--- src/rtl/gate_vec_decoder.sv ---
`default_nettype none
// ============================================================================
// Module   : gate_vec_decoder
// Brief    : Serially rebuilds a vector from its circular neighbour-XOR word
//            and seed bit; flags inconsistent circular parity. Optional
//            both/any regeneration check enabled by macro CROSS_CHECK_EN.
// Revision : 1.0 - initial release
// ============================================================================
module gate_vec_decoder #(
  parameter int WIDTH = 4
) (
  input  logic             clk,
  input  logic             rst_n,
  input  logic             in_valid,
  output logic             in_ready,
  input  logic [WIDTH-1:0] in_diff,
  input  logic             in_seed,
  input  logic [WIDTH-2:0] in_both,
  input  logic [WIDTH-2:0] in_any,
  output logic             out_valid,
  input  logic             out_ready,
  output logic [WIDTH-1:0] out_vec,
  output logic             out_parity_err,
  output logic             out_check_err
);

  localparam int IDXW = (WIDTH > 2) ? $clog2(WIDTH) : 1;

  typedef enum logic [1:0] {
    S_IDLE   = 2'd0,
    S_DECODE = 2'd1,
    S_DONE   = 2'd2
  } state_t;

  state_t           state_q;
  logic [IDXW-1:0]  idx_q;
  logic [WIDTH-2:0] diff_q;
  logic [WIDTH-1:0] vec_q;
  logic [WIDTH-1:0] vec_d;
  logic             in_ready_q;
  logic             out_valid_q;
  logic             parity_q;
  logic             check_q;
  logic             check_d;

  // The top diff bit only closes the ring, so it feeds parity and is not stored.
  always_comb begin
    vec_d = vec_q;
    for (int i = 1; i < WIDTH; i++) begin
      if (idx_q == IDXW'(i)) vec_d[i] = vec_q[i-1] ^ diff_q[i-1];
    end
  end

`ifdef CROSS_CHECK_EN
  logic [WIDTH-2:0] both_q;
  logic [WIDTH-2:0] any_q;
  logic [WIDTH-2:0] both_gen;
  logic [WIDTH-2:0] any_gen;

  assign both_gen = vec_d[WIDTH-1:1] & vec_d[WIDTH-2:0];
  assign any_gen  = vec_d[WIDTH-1:1] | vec_d[WIDTH-2:0];
  assign check_d  = (both_gen != both_q) || (any_gen != any_q);
`else
  logic unused_cross;
  assign unused_cross = ^{in_both, in_any};
  assign check_d      = 1'b0;
`endif

  always_ff @(posedge clk or negedge rst_n) begin
    if (!rst_n) begin
      state_q     <= S_IDLE;
      idx_q       <= '0;
      diff_q      <= '0;
      vec_q       <= '0;
      in_ready_q  <= 1'b1;
      out_valid_q <= 1'b0;
      parity_q    <= 1'b0;
      check_q     <= 1'b0;
`ifdef CROSS_CHECK_EN
      both_q      <= '0;
      any_q       <= '0;
`endif
    end else begin
      case (state_q)
        S_IDLE: begin
          if (in_valid && in_ready_q) begin
            diff_q     <= in_diff[WIDTH-2:0];
            vec_q      <= {{(WIDTH-1){1'b0}}, in_seed};
            parity_q   <= ^in_diff;
            check_q    <= 1'b0;
            idx_q      <= IDXW'(1);
            in_ready_q <= 1'b0;
            state_q    <= S_DECODE;
`ifdef CROSS_CHECK_EN
            both_q     <= in_both;
            any_q      <= in_any;
`endif
          end
        end
        S_DECODE: begin
          vec_q <= vec_d;
          if (idx_q == IDXW'(WIDTH-1)) begin
            check_q     <= check_d;
            out_valid_q <= 1'b1;
            state_q     <= S_DONE;
          end else begin
            idx_q <= idx_q + 1'b1;
          end
        end
        S_DONE: begin
          if (out_ready) begin
            out_valid_q <= 1'b0;
            in_ready_q  <= 1'b1;
            state_q     <= S_IDLE;
          end
        end
        default: begin
          state_q     <= S_IDLE;
          in_ready_q  <= 1'b1;
          out_valid_q <= 1'b0;
        end
      endcase
    end
  end

  assign in_ready       = in_ready_q;
  assign out_valid      = out_valid_q;
  assign out_vec        = vec_q;
  assign out_parity_err = parity_q;
  assign out_check_err  = check_q;

endmodule
`default_nettype wire

--- config.mk ---
export PLATFORM = asap7
export DESIGN_NAME = gate_vec_decoder
export DESIGN_NICKNAME = d
export VERILOG_FILES = /design/src/rtl/gate_vec_decoder.sv
export SDC_FILE = /design/constraint.sdc
export NUM_CORES = 1
export LEC_CHECK = 0
export BUFFER_PORTS_ARGS = -buffer_cell BUFx2_ASAP7_75t_R
export CORE_MARGIN = 1
export CORE_UTILIZATION = 52
export CORNER = TC
export CTS_CLUSTER_SIZE = 14
export DETAILED_ROUTE_END_ITERATION = 7
export PLACE_DENSITY = 0.75
export SETUP_SLACK_MARGIN = 2.0
export SYNTH_ARGS = -nofsm -noshare
export SYNTH_HDL_FRONTEND = slang
export SYNTH_SLANG_ARGS = --single-unit
--- constraint.sdc ---
# times in ps, capacitances in fF
create_clock -name clk -period 280 [get_ports clk]
set_input_delay 28 -clock clk [delete_from_list [all_inputs] [get_ports clk]]
set_output_delay 28 -clock clk [all_outputs]
set_load 0.5 [all_outputs]
-- Word-level counts from Yosys, hierarchy flattened
Index checks and enable logic that the tools add are counted.
- $add $sub $neg: 1
- eq/ne operators: 11
- mux-type cells: 19
- bitwise operators: 5
- reduce and logical (&&, ||, !) cells: 13
- operators with widths (operator ; number):
    3-bit AND reduction ; 8
    2-bit != test (second input constant) ; 6
    1-bit 2-to-1 mux ; 8
    2-bit 2-to-1 mux ; 4
    4-bit one-hot mux with 2 select lines ; 1
    2-bit == test (second input constant) ; 3
    1-bit one-hot mux with 3 select lines ; 2
    2-bit one-hot mux with 3 select lines ; 1
    2-bit by 1-bit == test with 1-bit output (second input constant) ; 2
    4-bit 2-to-1 mux ; 1
    2-bit one-hot mux with 2 select lines ; 1
    4-bit parity ; 1
    1-bit bitwise XOR ; 3
    2-bit by 1-bit adder with 2-bit output (second input constant) ; 1
    2-bit logical NOT ; 1
    1-bit inverter ; 2
    1-bit one-hot mux with 2 select lines ; 1
    2-bit AND reduction ; 1
    2-bit nonzero test ; 1
    1-bit logical AND ; 1
- bits in registers: 15
- input bits: 15

-- Longest topological paths before layout
Gate-level depths: netlist of the first run.
- depth in word-level cells: 3
- gate-level depth with buffers: 3
- depth with buffers taken out: 3

-- Least setup slack after synthesis of the first run
OpenSTA, ideal clock, no wires.
- kind: register to register
- from: register state_q[1]
- to: register vec_q[1], in the netlist out_vec[1]
- library setup time: 8.5 ps
- arrival time: 193.8 ps
- slack: 77.7 ps
- stages on the path, launching flop included: 4
- period minus slack after synthesis: 202.3 ps
- path through: DFFASRHQNx1 INVx3 OR4x2 AO33x2
- longest elaborated chain between the ends: 3
- RTL lines (item ; RTL line ; text):
    start, declared ; 35 ; state_t state_q;
    start signal, assigned ; 71 ; state_q <= S_IDLE;
    start signal, assigned ; 93 ; state_q <= S_DECODE;
    start signal, assigned ; 105 ; state_q <= S_DONE;
    2-bit by 1-bit == test with 1-bit output or 2-bit logical NOT (tied branches) ; 84 ; case (state_q)
    2-bit != test (no source line) or 2-bit nonzero test (tied branches) ; n/a ;
    3-bit AND reduction (no source line) ; n/a ;
    end signal, assigned ; 88 ; vec_q <= {{(WIDTH-1){1'b0}}, in_seed};
    end signal, assigned ; 101 ; vec_q <= vec_d;
    end, declared ; 38 ; logic [WIDTH-1:0] vec_q;
Parallel ways exist; a longest one is shown, timed or not. The select of a mux whose other input is x is not followed.
A chain may end at the register's enable or synchronous reset.

-- Worst setup path in the final report of the first run
Same ends and word-level chain as after synthesis.

==> results of run 1 <==
-- how the worst max path moves through the flow --
| stage | end | start | slack [ps] | cells after the start |
|---|---|---|---|---|
| after floorplan | out_vec[1] | state_q[1] | 78 | 3 |
| after global placement | out_vec[1] | state_q[1] | 65 | 3 |
| after detailed placement | out_vec[1] | state_q[1] | 64 | 3 |
| after CTS | out_vec[1] | state_q[1] | 60 | 3 |
| after global routing | out_vec[1] | state_q[1] | 53 | 3 |
| final | out_vec[1] | state_q[1] | 60 | 3 |
-- worst min-delay path, delay by kind of cell --
family	cells	cell delay, ps
AO/OA/AOI/OAI	1	18
AND/OR/NAND/NOR	1	15
buffers and inverters	1	15
-- flip-flops by register name, summed over array words and instances, names as in the netlist --
name	count
out_vec	4
diff_q	3
idx_q	2
state_q	2
in_ready	1
out_parity_err	1
out_valid	1
-- routing by layer --
layer,vias to the layer above,GRT usage,part of all wire
M7,-,0,0
M6,0,0,0
M5,0,0.0351,0.054
M4,13,0.0265,0.13
M3,60,0.118,0.47
M2,406,0.117,0.34
M1,304,-,-
-- report_power, final --
group | total (mW) | internal, mW | switching, mW | leakage [nW]
sequential | 0.0913 | 0.0760 | 0.0154 | 2.31
clock | 0.0420 | 0.0229 | 0.0191 | 0.443
combinational | 0.0781 | 0.0488 | 0.0293 | 6.40
-- cell usage in the layout, fill, tap and decap left out, drive strengths merged --
cell type	synthesis	final
AO31	2	2
NOR2	1	1
OAI21	1	1
AND4	4	4
AND2	2	2
AND5	1	1
OA31	1	1
TIELO	1	1
OA21	2	2
OR2	1	1
XNOR2	2	2
AOI22	1	1
AO33	1	1
BUF	2	22
AND3	2	2
AO32	3	3
XOR2	4	4
OR4	3	3
TIEHI	1	14
AO21	9	9
DFFASRHQN	14	14
INV	16	16
-- final cells by class --
type	count	area (sq um)
inverter	16	0.729
fill	106	5.48
timing repair buffer	18	1.33
clock buffer	4	0.394
sequential	14	5.31
tap	32	0.933
multi-input combinational	40	4.77
tie	15	0.656
-- cell families (layout without fill, tap and decap cells) --
kind of cell              after synthesis  in the layout  synth area share
and+or+nand+nor                        14             14             0.124
DFF                                    14             14             0.481
xor gates and xnor gates                6              6            0.0872
other                                   2             15           0.00793
AOI/OAI and AO/OA                      20             20             0.221
buffers and inverters                  18             38            0.0793
==> impl_table.tex, run 1 <==
\begin{tabular}{lr}
\hline
Metric & Value \\
\hline
\multicolumn{2}{l}{\textbf{Min path}} \\
Worst hold path depth & 3 \\
Type of the most critical hold path & in2reg \\
Endpoint of the worst hold-timing path & out\_vec[0] \\
Hold path start & in\_seed \\
\multicolumn{2}{l}{\textbf{Power and ir drop}} \\
Pwr per Cell Area & 15000 nW/um\^{}2 \\
Total Power & 211 uW \\
Leak Pwr & 9.15 nW \\
Worst IR drop on VDD & 4650 uV \\
\multicolumn{2}{l}{\textbf{Worst setup path}} \\
Critical Path, Cell by Cell & INVx3, OR4x2, AO33x2 \\
Critical R2R Launch & state\_q[1] \\
CP startpoint kind & flip-flop \\
Sort of element at the end of the critical path & flip-flop \\
Slack of the worst reg-to-reg path & 60 ps \\
Bufs and invs on worst path & 1 \\
Maximum cell stage delay along the critical path & 88 ps \\
CP Max Fanout & 8 \\
Type of the worst setup path & reg2reg \\
WP data arrival & 258 ps \\
Standard cell with the maximum stage delay on the critical path & DFFASRHQNx1\_ASAP7\_75t\_R \\
Count of cells along the worst register-to-register path & 3 \\
Reg-to-reg critical path endpoint & out\_vec[1] \\
Required arrival time at the worst endpoint & 318 ps \\
Cell class contributing the biggest share of worst-path delay & flip-flops \\
\multicolumn{2}{l}{\textbf{Drt}} \\
TritonRoute pass-1 iters & 2 \\
M2 wire length & 63 um \\
Via count of the routed design & 783 \\
M3 Wirelength & 87 um \\
Avg WL per Cell & 1.34 um \\
Number of vias per cell after detailed routing & about 5.6 \\
Final antenna-violating net count & 0 \\
Wire length on M4 & 25 um \\
Violation count after the first detailed-routing iteration & 6 \\
Post-route DRC & 0 \\
WL final & 186 um \\
\multicolumn{2}{l}{\textbf{Placed design}} \\
Worst slack at placement & 63.9 ps \\
GPL Wtd Cong & 0.484 \\
Placed cell area & 13.6 sq um \\
Port bufs & 15 \\
Instance count after placement with tap cells included & $\sim$130 \\
HPWL Detailed & around 140 um \\
\multicolumn{2}{l}{\textbf{Die}} \\
Initial core utilization & 0.563 \\
Die Span Y & roughly 6.6 um \\
Top-level I/O count & 23 \\
Area of the placeable core & 19.6 sq um \\
Total die area & 43.7 sq um \\
Die Span X & $\sim$6.6 um \\
Cell Rows & 16 \\
\multicolumn{2}{l}{\textbf{CTS}} \\
Clock net sink count & 14 \\
Clock tree from TritonCTS & done \\
Post-CTS sizing & 0 \\
Worst-Skew Late Latency & 42 ps \\
Cts bufs inserted & 3 \\
Hold buffer count at cts & 1 \\
Max Buffers Root-to-Sink & 2 \\
Clock-pin transition on the worst setup and hold timing paths & about 26 ps \\
Level count of the clock H-tree & 1 \\
Setup Fix Bufs, Post-CTS & 0 \\
Master cell of the clock root buffer & BUFx2\_ASAP7\_75t\_R \\
\multicolumn{2}{l}{\textbf{Timing}} \\
Relative slew slack & 0.779 \\
Transition time at the pin with the least slew margin & 70.7 ps \\
Fin. Hold Viols & 0 \\
Timing-limited maximum frequency & between 4 and 5 GHz \\
RSZ-0062 raised after global routing & no \\
Final-report max-slew violation count & 0 \\
Final worst path period need & 220 ps \\
Setup violators final & 0 \\
Setup total negative slack & 0 ps \\
Final hold slack & 15.4 ps \\
Fraction of the cycle the final worst path needs & 0.784 \\
Worst clock skew & 2.23 ps \\
Final worst-path setup slack & 60.4 ps \\
\multicolumn{2}{l}{\textbf{Synth}} \\
Post-synthesis cell area & 11.0 sq um \\
Mapped Cells & 74 \\
Top area cells in the synthesized netlist & DFFASRHQNx1\_ASAP7\_75t\_R, AO21x1\_ASAP7\_75t\_R, INVx1\_ASAP7\_75t\_R \\
Most common cell in the netlist & INVx1\_ASAP7\_75t\_R \\
Syn\_area\_per\_cell & around 0.15 sq um \\
Number of synthesis warnings & 1 \\
Most numerous cell types in the synthesized netlist & INVx1\_ASAP7\_75t\_R, DFFASRHQNx1\_ASAP7\_75t\_R, AO21x1\_ASAP7\_75t\_R \\
Post-synthesis register bit count & 14 \\
Share of flip-flops with an asynchronous set or reset & 1.00 \\
Primary flip-flop cell chosen by synthesis mapping & DFFASRHQNx1\_ASAP7\_75t\_R \\
Fraction of post-synthesis cell area in the top cell type by area & 0.481 \\
Yosys cell types & 24 \\
Post-synthesis cell type with the largest combined area & DFFASRHQNx1\_ASAP7\_75t\_R \\
Post-synthesis sequential area ratio & 0.481 \\
\multicolumn{2}{l}{\textbf{Layout}} \\
Utilization of the core after routing & 0.720 \\
Share of cells above drive strength 1 & 0.364 \\
Nets & roughly 120 \\
Final non-filler cell total & 139 \\
Area growth from synthesis to layout & 27.9\% \\
Number of antenna cells inserted & 0 \\
Final design instance area without fill & between 10 and 15 sq um \\
\multicolumn{2}{l}{\textbf{GRT}} \\
Wire length of the first global-routing pass & 327 um \\
Total gr overflow & 0 \\
Gr usage total & 0.0601 \\
Pin count of the biggest net entering global routing & 15 \\
Via count of the first global-routing pass & 774 \\
\multicolumn{2}{l}{\textbf{Run status}} \\
Status & complete, no violations \\
\multicolumn{2}{l}{\textbf{Run}} \\
Total of max-cap violations & 0 \\
\hline
\end{tabular}
Note: power is estimated with default switching activity, not from simulation.
==> run 2, diff against run 1 <==
CORE_UTILIZATION = 47   (was 52)
PLACE_DENSITY = 0.72   (was 0.75)
clock period = 200 ps   (was 280 ps; I/O delays follow)
==> run 2 against run 1 <==
Net effect:
- power rose by 43%
- highest routed layer unchanged
- first-iteration DRC count fell by 17%
- hold slack got worse by 7.8 ps
- global-route usage fell by 0.21 points
- via count rose by 11%
- register-to-register slack got worse by 55 ps
==> impl_table.tex, run 2 (same netlist as run 1, synthesis figures left out) <==
\begin{tabular}{lr}
\hline
Metric & Value \\
\hline
\multicolumn{2}{l}{\textbf{Worst setup path}} \\
Critical R2R Launch & state\_q[1] \\
Critical path launch point & state\_q[1] \\
Sort of element at the end of the critical path & flip-flop \\
CP Max Fanout & 5 (-3) \\
WP data arrival & 234 ps (-24 ps) \\
Required arrival time at the worst endpoint & 239 ps (-79 ps) \\
Type of the worst setup path & reg2reg \\
Reg-to-reg critical path endpoint & out\_parity\_err \\
CP startpoint kind & flip-flop \\
Count of cells along the worst register-to-register path & 5 (+2) \\
Worst setup path endpoint & out\_parity\_err \\
Slack of the worst reg-to-reg path & 5 ps (-55 ps) \\
\multicolumn{2}{l}{\textbf{Layout}} \\
Leading cell types in the layout, fill and taps excluded & BUFx2\_ASAP7\_75t\_R, INVx1\_ASAP7\_75t\_R, DFFASRHQNx1\_ASAP7\_75t\_R, TIEHIx1\_ASAP7\_75t\_R \\
Area growth from synthesis to layout & 40.7\% \\
Share of cells above drive strength 1 & 0.442 (+0.0772) \\
Most common cell after layout, fill and taps aside & BUFx2\_ASAP7\_75t\_R \\
Nets & 136 (+11\%) \\
Number of antenna cells inserted & 0 (unchanged) \\
Final design instance area without fill & 15.5 sq um (+10\%) \\
Number of flip-flops under the largest register name & 4 (unchanged) \\
\multicolumn{2}{l}{\textbf{Drt}} \\
Violation count after the first detailed-routing iteration & 5 (-1) \\
Final antenna-violating net count & 0 (unchanged) \\
Number of vias per cell after detailed routing & 5.62 (-0.17\%) \\
Avg WL per Cell & 1.38 um (+2.9\%) \\
Post-route DRC & 0 (unchanged) \\
Via count of the routed design & 866 (+11\%) \\
WL final & 212 um (+14\%) \\
TritonRoute pass-1 iters & 2 (unchanged) \\
\multicolumn{2}{l}{\textbf{Run}} \\
Total of max-cap violations & 0 (unchanged) \\
\multicolumn{2}{l}{\textbf{Timing}} \\
Fraction of the cycle the final worst path needs & 0.974 (+0.189) \\
Final-report max-slew violation count & 0 (unchanged) \\
Timing-limited maximum frequency & 5.14 GHz (+13\%) \\
Final hold slack & 7.68 ps (-7.76 ps) \\
Transition time at the pin with the least slew margin & 57.1 ps (-13.6 ps) \\
Final worst path period need & 195 ps (-24.9 ps) \\
Relative slew slack & 0.822 (+0.0425) \\
Fin. Hold Viols & 0 (unchanged) \\
Setup violators final & 0 (unchanged) \\
RSZ-0062 raised after global routing & no \\
Worst clock skew & 2.98 ps (+0.749 ps) \\
\multicolumn{2}{l}{\textbf{Placed design}} \\
GPL Wtd Cong & 0.484 (about the same) \\
HPWL Detailed & 154 um (+8.1\%) \\
Port bufs & 15 (unchanged) \\
Placed cell area & 14.4 sq um (+6.2\%) \\
\multicolumn{2}{l}{\textbf{Power and ir drop}} \\
Worst IR drop on VDD & 6590 uV (+42\%) \\
Pwr per Cell Area & 19500 nW/um\^{}2 (+30\%) \\
Leak Pwr & 12.2 nW (+33\%) \\
\multicolumn{2}{l}{\textbf{Die}} \\
Die Span Y & 6.85 um (+3.6\%) \\
Area of the placeable core & 22.1 sq um (+13\%) \\
Initial core utilization & 0.500 (-0.0629) \\
Die Span X & 6.85 um (+3.6\%) \\
Total die area & 46.9 sq um (+7.3\%) \\
Top-level I/O count & 23 (unchanged) \\
Cell Rows & 17 (+1) \\
\multicolumn{2}{l}{\textbf{Run status}} \\
Status & complete, no violations \\
\multicolumn{2}{l}{\textbf{CTS}} \\
Clock-pin transition on the worst setup and hold timing paths & 26 ps (about the same) \\
Level count of the clock H-tree & 1 (unchanged) \\
Master cell of the clock root buffer & BUFx2\_ASAP7\_75t\_R \\
Clock tree from TritonCTS & done \\
Cts bufs inserted & 3 (unchanged) \\
Clock net sink count & 14 (unchanged) \\
Max Buffers Root-to-Sink & 2 (unchanged) \\
Worst-Skew Late Latency & 42 ps (about the same) \\
\multicolumn{2}{l}{\textbf{Min path}} \\
Type of the most critical hold path & in2reg \\
\multicolumn{2}{l}{\textbf{GRT}} \\
Via count of the first global-routing pass & 798 (+3.1\%) \\
Gr usage total & 0.0580 (-0.00214) \\
Wire length of the first global-routing pass & 355 um (+8.6\%) \\
Total gr overflow & 0 (unchanged) \\
Pin count of the biggest net entering global routing & 14 (-1) \\
\hline
\end{tabular}
[run 2: changes by cell type in the layout (fill, tap and decap cells not counted), sizes merged]
cell  before  now
BUF       22   35
[run 2: through the flow]
step	util	std cells	total power [mW]	setup WS [ps]	TNS, ps
5_1_grt	0.704	154	0.315	1.33	0
4_1_cts	0.697	153	0.303	2.13	0
3_5_place_dp	0.654	142	0.245	4.95	0
3_3_place_gp	0.654	142	0.244	5.49	0
2_1_floorplan	-	87	0.213	-2.30	-2.30
6_report	0.704	154	0.303	5.28	0
[run 2: repair_timing]
action	in CTS	in global routing
setup buffers	3	1
setup endpoints to repair	1	7
hold buffers	4	0
hold endpoints to repair	14	0
gates resized for setup	0	2
pin swaps	2	1
[run 2: how the worst min path moves through the flow]
stage	from	end	slack, ps	cells after the start
floorplan	rst_n	in_ready	-7	0
finish	in_seed	out_vec[0]	8	3
global route	in_seed	out_vec[0]	7	3
detailed placement	rst_n	diff_q[1]	28	1
CTS	in_seed	out_vec[0]	7	3
global placement	rst_n	out_parity_err	28	1
[run 2: metal layers]
metal  up-vias  wire [um]  GRT usage
M1         330          -          -
M2         453         71      0.129
M3          68        102      0.105
M4          15         26     0.0232
M5           0         11     0.0289
M6           0          0          0
M7           -          0          0
[run 2: layout make-up]
| type | instances | area, sq um |
|---|---|---|
| tap | 34 | 0.991 |
| sequential | 14 | 5.31 |
| tie | 15 | 0.656 |
| clock buffer | 4 | 0.394 |
| timing repair buffer | 31 | 2.61 |
| inverter | 16 | 0.744 |
| multi-input combinational | 40 | 4.83 |
| fill | 116 | 6.53 |
[run 2: report_power, final]
group          internal (mW)  switching, mW
Sequential             0.106         0.0181
Clock                 0.0320         0.0265
Combinational         0.0731         0.0466
[run 2: critical path, stage by stage (launching register included)]
cell and delay [ps]:
DFFASRHQNx1_ASAP7_75t_R 62, BUFx6f_ASAP7_75t_R 22, INVx3_ASAP7_75t_R 9, OR4x2_ASAP7_75t_R 52, BUFx6f_ASAP7_75t_R 23, OA21x2_ASAP7_75t_R 23
==> run 3, diff against run 2 <==
BUFFER_PORTS_ARGS = unset   (was -buffer_cell BUFx2_ASAP7_75t_R)
CORE_UTILIZATION = 55   (was 47)
DONT_BUFFER_PORTS = 1   (was unset)
PLACE_DENSITY = 0.69   (was 0.72)
clock period = 230 ps   (was 200 ps; I/O delays follow)
==> run 3 against run 2 <==
Net effect:
- sequential power fell by 10%
- wire length decreased by 9.0%
- hold slack gained 1.9 ps
- maximum frequency fell by 12%
- setup slack better by 4.0 ps
- final cell count down 14%
- utilization rose by 0.72 points
- global-route usage is 0.62 points higher
- sequential share of layout area up 4.8 points
- clock skew is 0.94 ps lower
- flip-flop and latch count did not move
- die area down 10%
- critical path type unchanged
- largest cell class unchanged
==> impl_table.tex, run 3 (same netlist as run 1, synthesis figures left out) <==
\begin{tabular}{lr}
\hline
Metric & Value \\
\hline
\multicolumn{2}{l}{\textbf{CTS}} \\
Max Buffers Root-to-Sink & 2 (unchanged) \\
Master cell of the clock root buffer & BUFx2\_ASAP7\_75t\_R \\
Clock tree from TritonCTS & done \\
Setup Fix Bufs, Post-CTS & 0 (-3) \\
Level count of the clock H-tree & 1 (unchanged) \\
Clock-pin transition on the worst setup and hold timing paths & 26 ps (about the same) \\
Clock net sink count & 14 (unchanged) \\
Cts bufs inserted & 3 (unchanged) \\
Worst-Skew Late Latency & 42 ps (about the same) \\
\multicolumn{2}{l}{\textbf{GRT}} \\
Pin count of the biggest net entering global routing & 14 (unchanged) \\
Gr usage total & 0.0643 (+0.00625) \\
Wire length of the first global-routing pass & 339 um (-4.5\%) \\
Total gr overflow & 0 (unchanged) \\
Via count of the first global-routing pass & 787 (-1.4\%) \\
\multicolumn{2}{l}{\textbf{Worst setup path}} \\
WP data arrival & 259 ps (+26 ps) \\
CP Max Fanout & 8 (+3) \\
Critical R2R Launch & state\_q[1] \\
CP startpoint kind & flip-flop \\
Type of the worst setup path & reg2reg \\
Critical path launch point & state\_q[1] \\
Required arrival time at the worst endpoint & 269 ps (+30 ps) \\
Slack of the worst reg-to-reg path & 9 ps (+4 ps) \\
Sort of element at the end of the critical path & flip-flop \\
\multicolumn{2}{l}{\textbf{Power and ir drop}} \\
Sw Share & 0.304 (+0.00318) \\
Int Power & 171 uW (-19\%) \\
Net switching power of the design & 75.0 uW (-18\%) \\
Total Power & 246 uW (-19\%) \\
Worst IR drop on VDD & 5020 uV (-24\%) \\
Pwr per Cell Area & 18100 nW/um\^{}2 (-7.1\%) \\
Leak Pwr & 8.42 nW (-31\%) \\
Sequential Power Share & 0.451 (+0.040) \\
Combinational fraction of design power & 0.341 (-0.055) \\
Fraction of power consumed by the clock network & 0.208 (+0.015) \\
\multicolumn{2}{l}{\textbf{Placed design}} \\
Worst slack at placement & 13.6 ps (+8.68 ps) \\
HPWL Detailed & 140 um (-9.0\%) \\
Instance count after placement with tap cells included & 118 (-17\%) \\
Port bufs & 0 (-15) \\
GPL Wtd Cong & 0.489 (+1.1\%) \\
\multicolumn{2}{l}{\textbf{Timing}} \\
Fin. Hold Viols & 0 (unchanged) \\
Final-report max-slew violation count & 0 (unchanged) \\
Relative slew slack & 0.779 (-0.0425) \\
Transition time at the pin with the least slew margin & 70.7 ps (+13.6 ps) \\
Final hold slack & 9.61 ps (+1.93 ps) \\
RSZ-0062 raised after global routing & no \\
Setup total negative slack & 0 ps (unchanged) \\
Final worst-path setup slack & 9.30 ps (+4.02 ps) \\
Timing-limited maximum frequency & 4.53 GHz (-12\%) \\
Setup violators final & 0 (unchanged) \\
Final worst path period need & 221 ps (+26.0 ps) \\
Worst clock skew & 2.03 ps (-0.945 ps) \\
Fraction of the cycle the final worst path needs & 0.960 (-0.0140) \\
\multicolumn{2}{l}{\textbf{Drt}} \\
Wire length on M4 & 17 um (-35\%) \\
Final antenna-violating net count & 0 (unchanged) \\
Post-route DRC & 0 (unchanged) \\
M2 wire length & 67 um (-5.6\%) \\
M3 Wirelength & 96 um (-5.9\%) \\
Via count of the routed design & 749 (-14\%) \\
Violation count after the first detailed-routing iteration & 20 (+15) \\
WL final & 193 um (-9.0\%) \\
Avg WL per Cell & 1.46 um (+6.2\%) \\
Number of vias per cell after detailed routing & 5.67 (+0.90\%) \\
TritonRoute pass-1 iters & 2 (unchanged) \\
\multicolumn{2}{l}{\textbf{Layout}} \\
Number of antenna cells inserted & 0 (unchanged) \\
Area growth from synthesis to layout & 23.2\% \\
Most common cell after layout, fill and taps aside & INVx1\_ASAP7\_75t\_R \\
Final non-filler cell total & 132 (-14\%) \\
Share of cells above drive strength 1 & 0.320 (-0.122) \\
Nets & 116 (-15\%) \\
Number of flip-flops under the largest register name & 4 (unchanged) \\
Leading cell types in the layout, fill and taps excluded & INVx1\_ASAP7\_75t\_R, DFFASRHQNx1\_ASAP7\_75t\_R, TIEHIx1\_ASAP7\_75t\_R \\
\multicolumn{2}{l}{\textbf{Run}} \\
Total of max-cap violations & 0 (unchanged) \\
\multicolumn{2}{l}{\textbf{Min path}} \\
Hold path start & in\_seed \\
Type of the most critical hold path & in2reg \\
\multicolumn{2}{l}{\textbf{Die}} \\
Area of the placeable core & 19.1 sq um (-13\%) \\
Initial core utilization & 0.577 (+0.0767) \\
Total die area & 42.0 sq um (-10\%) \\
Die Span X & 6.48 um (-5.3\%) \\
Top-level I/O count & 23 (unchanged) \\
Die Span Y & 6.48 um (-5.3\%) \\
Cell Rows & 16 (-1) \\
\multicolumn{2}{l}{\textbf{Run status}} \\
Status & complete, no violations \\
\hline
\end{tabular}
## run 3: power groups by stage
stage / combinational (mW) / clock, mW / sequential [mW]
global route: 0.0887 / 0.0555 / 0.113
CTS: 0.0845 / 0.0518 / 0.111
floorplan: 0.0746 / 0 / 0.111
detailed placement: 0.0799 / 0 / 0.113
finish: 0.0841 / 0.0513 / 0.111
global placement: 0.0797 / 0 / 0.113
## run 3: worst paths after layout
| check | end | cells after the start |
|---|---|---|
| worst max-delay path | out_vec[1] | 3 |
| worst min-delay path | out_vec[0] | 3 |
| worst max register to register | out_vec[1] | 3 |
| worst min register to register | in_ready | 1 |
| max in group asynchronous | idx_q[0] | 5 |
| min in group asynchronous | in_ready | 4 |
## run 3: layer usage
layer	share of wire	track usage	vias up
M3	0.50	0.127	46
M6	0	0	0
M1	-	-	290
M2	0.35	0.130	399
M7	0	0	-
M4	0.088	0.0250	14
M5	0.062	0.0348	0
## run 3: area by class of cell
cell class | count | area, sq um
sequential | 14 | 5.31
fill | 110 | 5.53
inverter | 16 | 0.729
timing repair buffer | 11 | 0.816
tap | 32 | 0.933
tie | 15 | 0.656
multi-input combinational | 40 | 4.77
clock buffer | 4 | 0.394
## run 3: stage by stage
stage / area (sq um) / utilization
floorplan: 11.6 / -
global placement: 12.5 / 0.652
detailed placement: 12.5 / 0.652
CTS: 13.6 / 0.711
global route: 13.6 / 0.711
finish: 13.6 / 0.711
## run 3: timing repair
action | CTS | global route
resized for setup | 0 | 0
hold buffers | 10 | 0
hold endpoints to repair | 19 | 0
setup endpoints to repair | 0 | 0
## run 3: worst max-delay path, cell delays in order (launching register included)
cell and delay (ps):
DFFASRHQNx1_ASAP7_75t_R 88, INVx3_ASAP7_75t_R 20, OR4x2_ASAP7_75t_R 59, AO33x2_ASAP7_75t_R 48
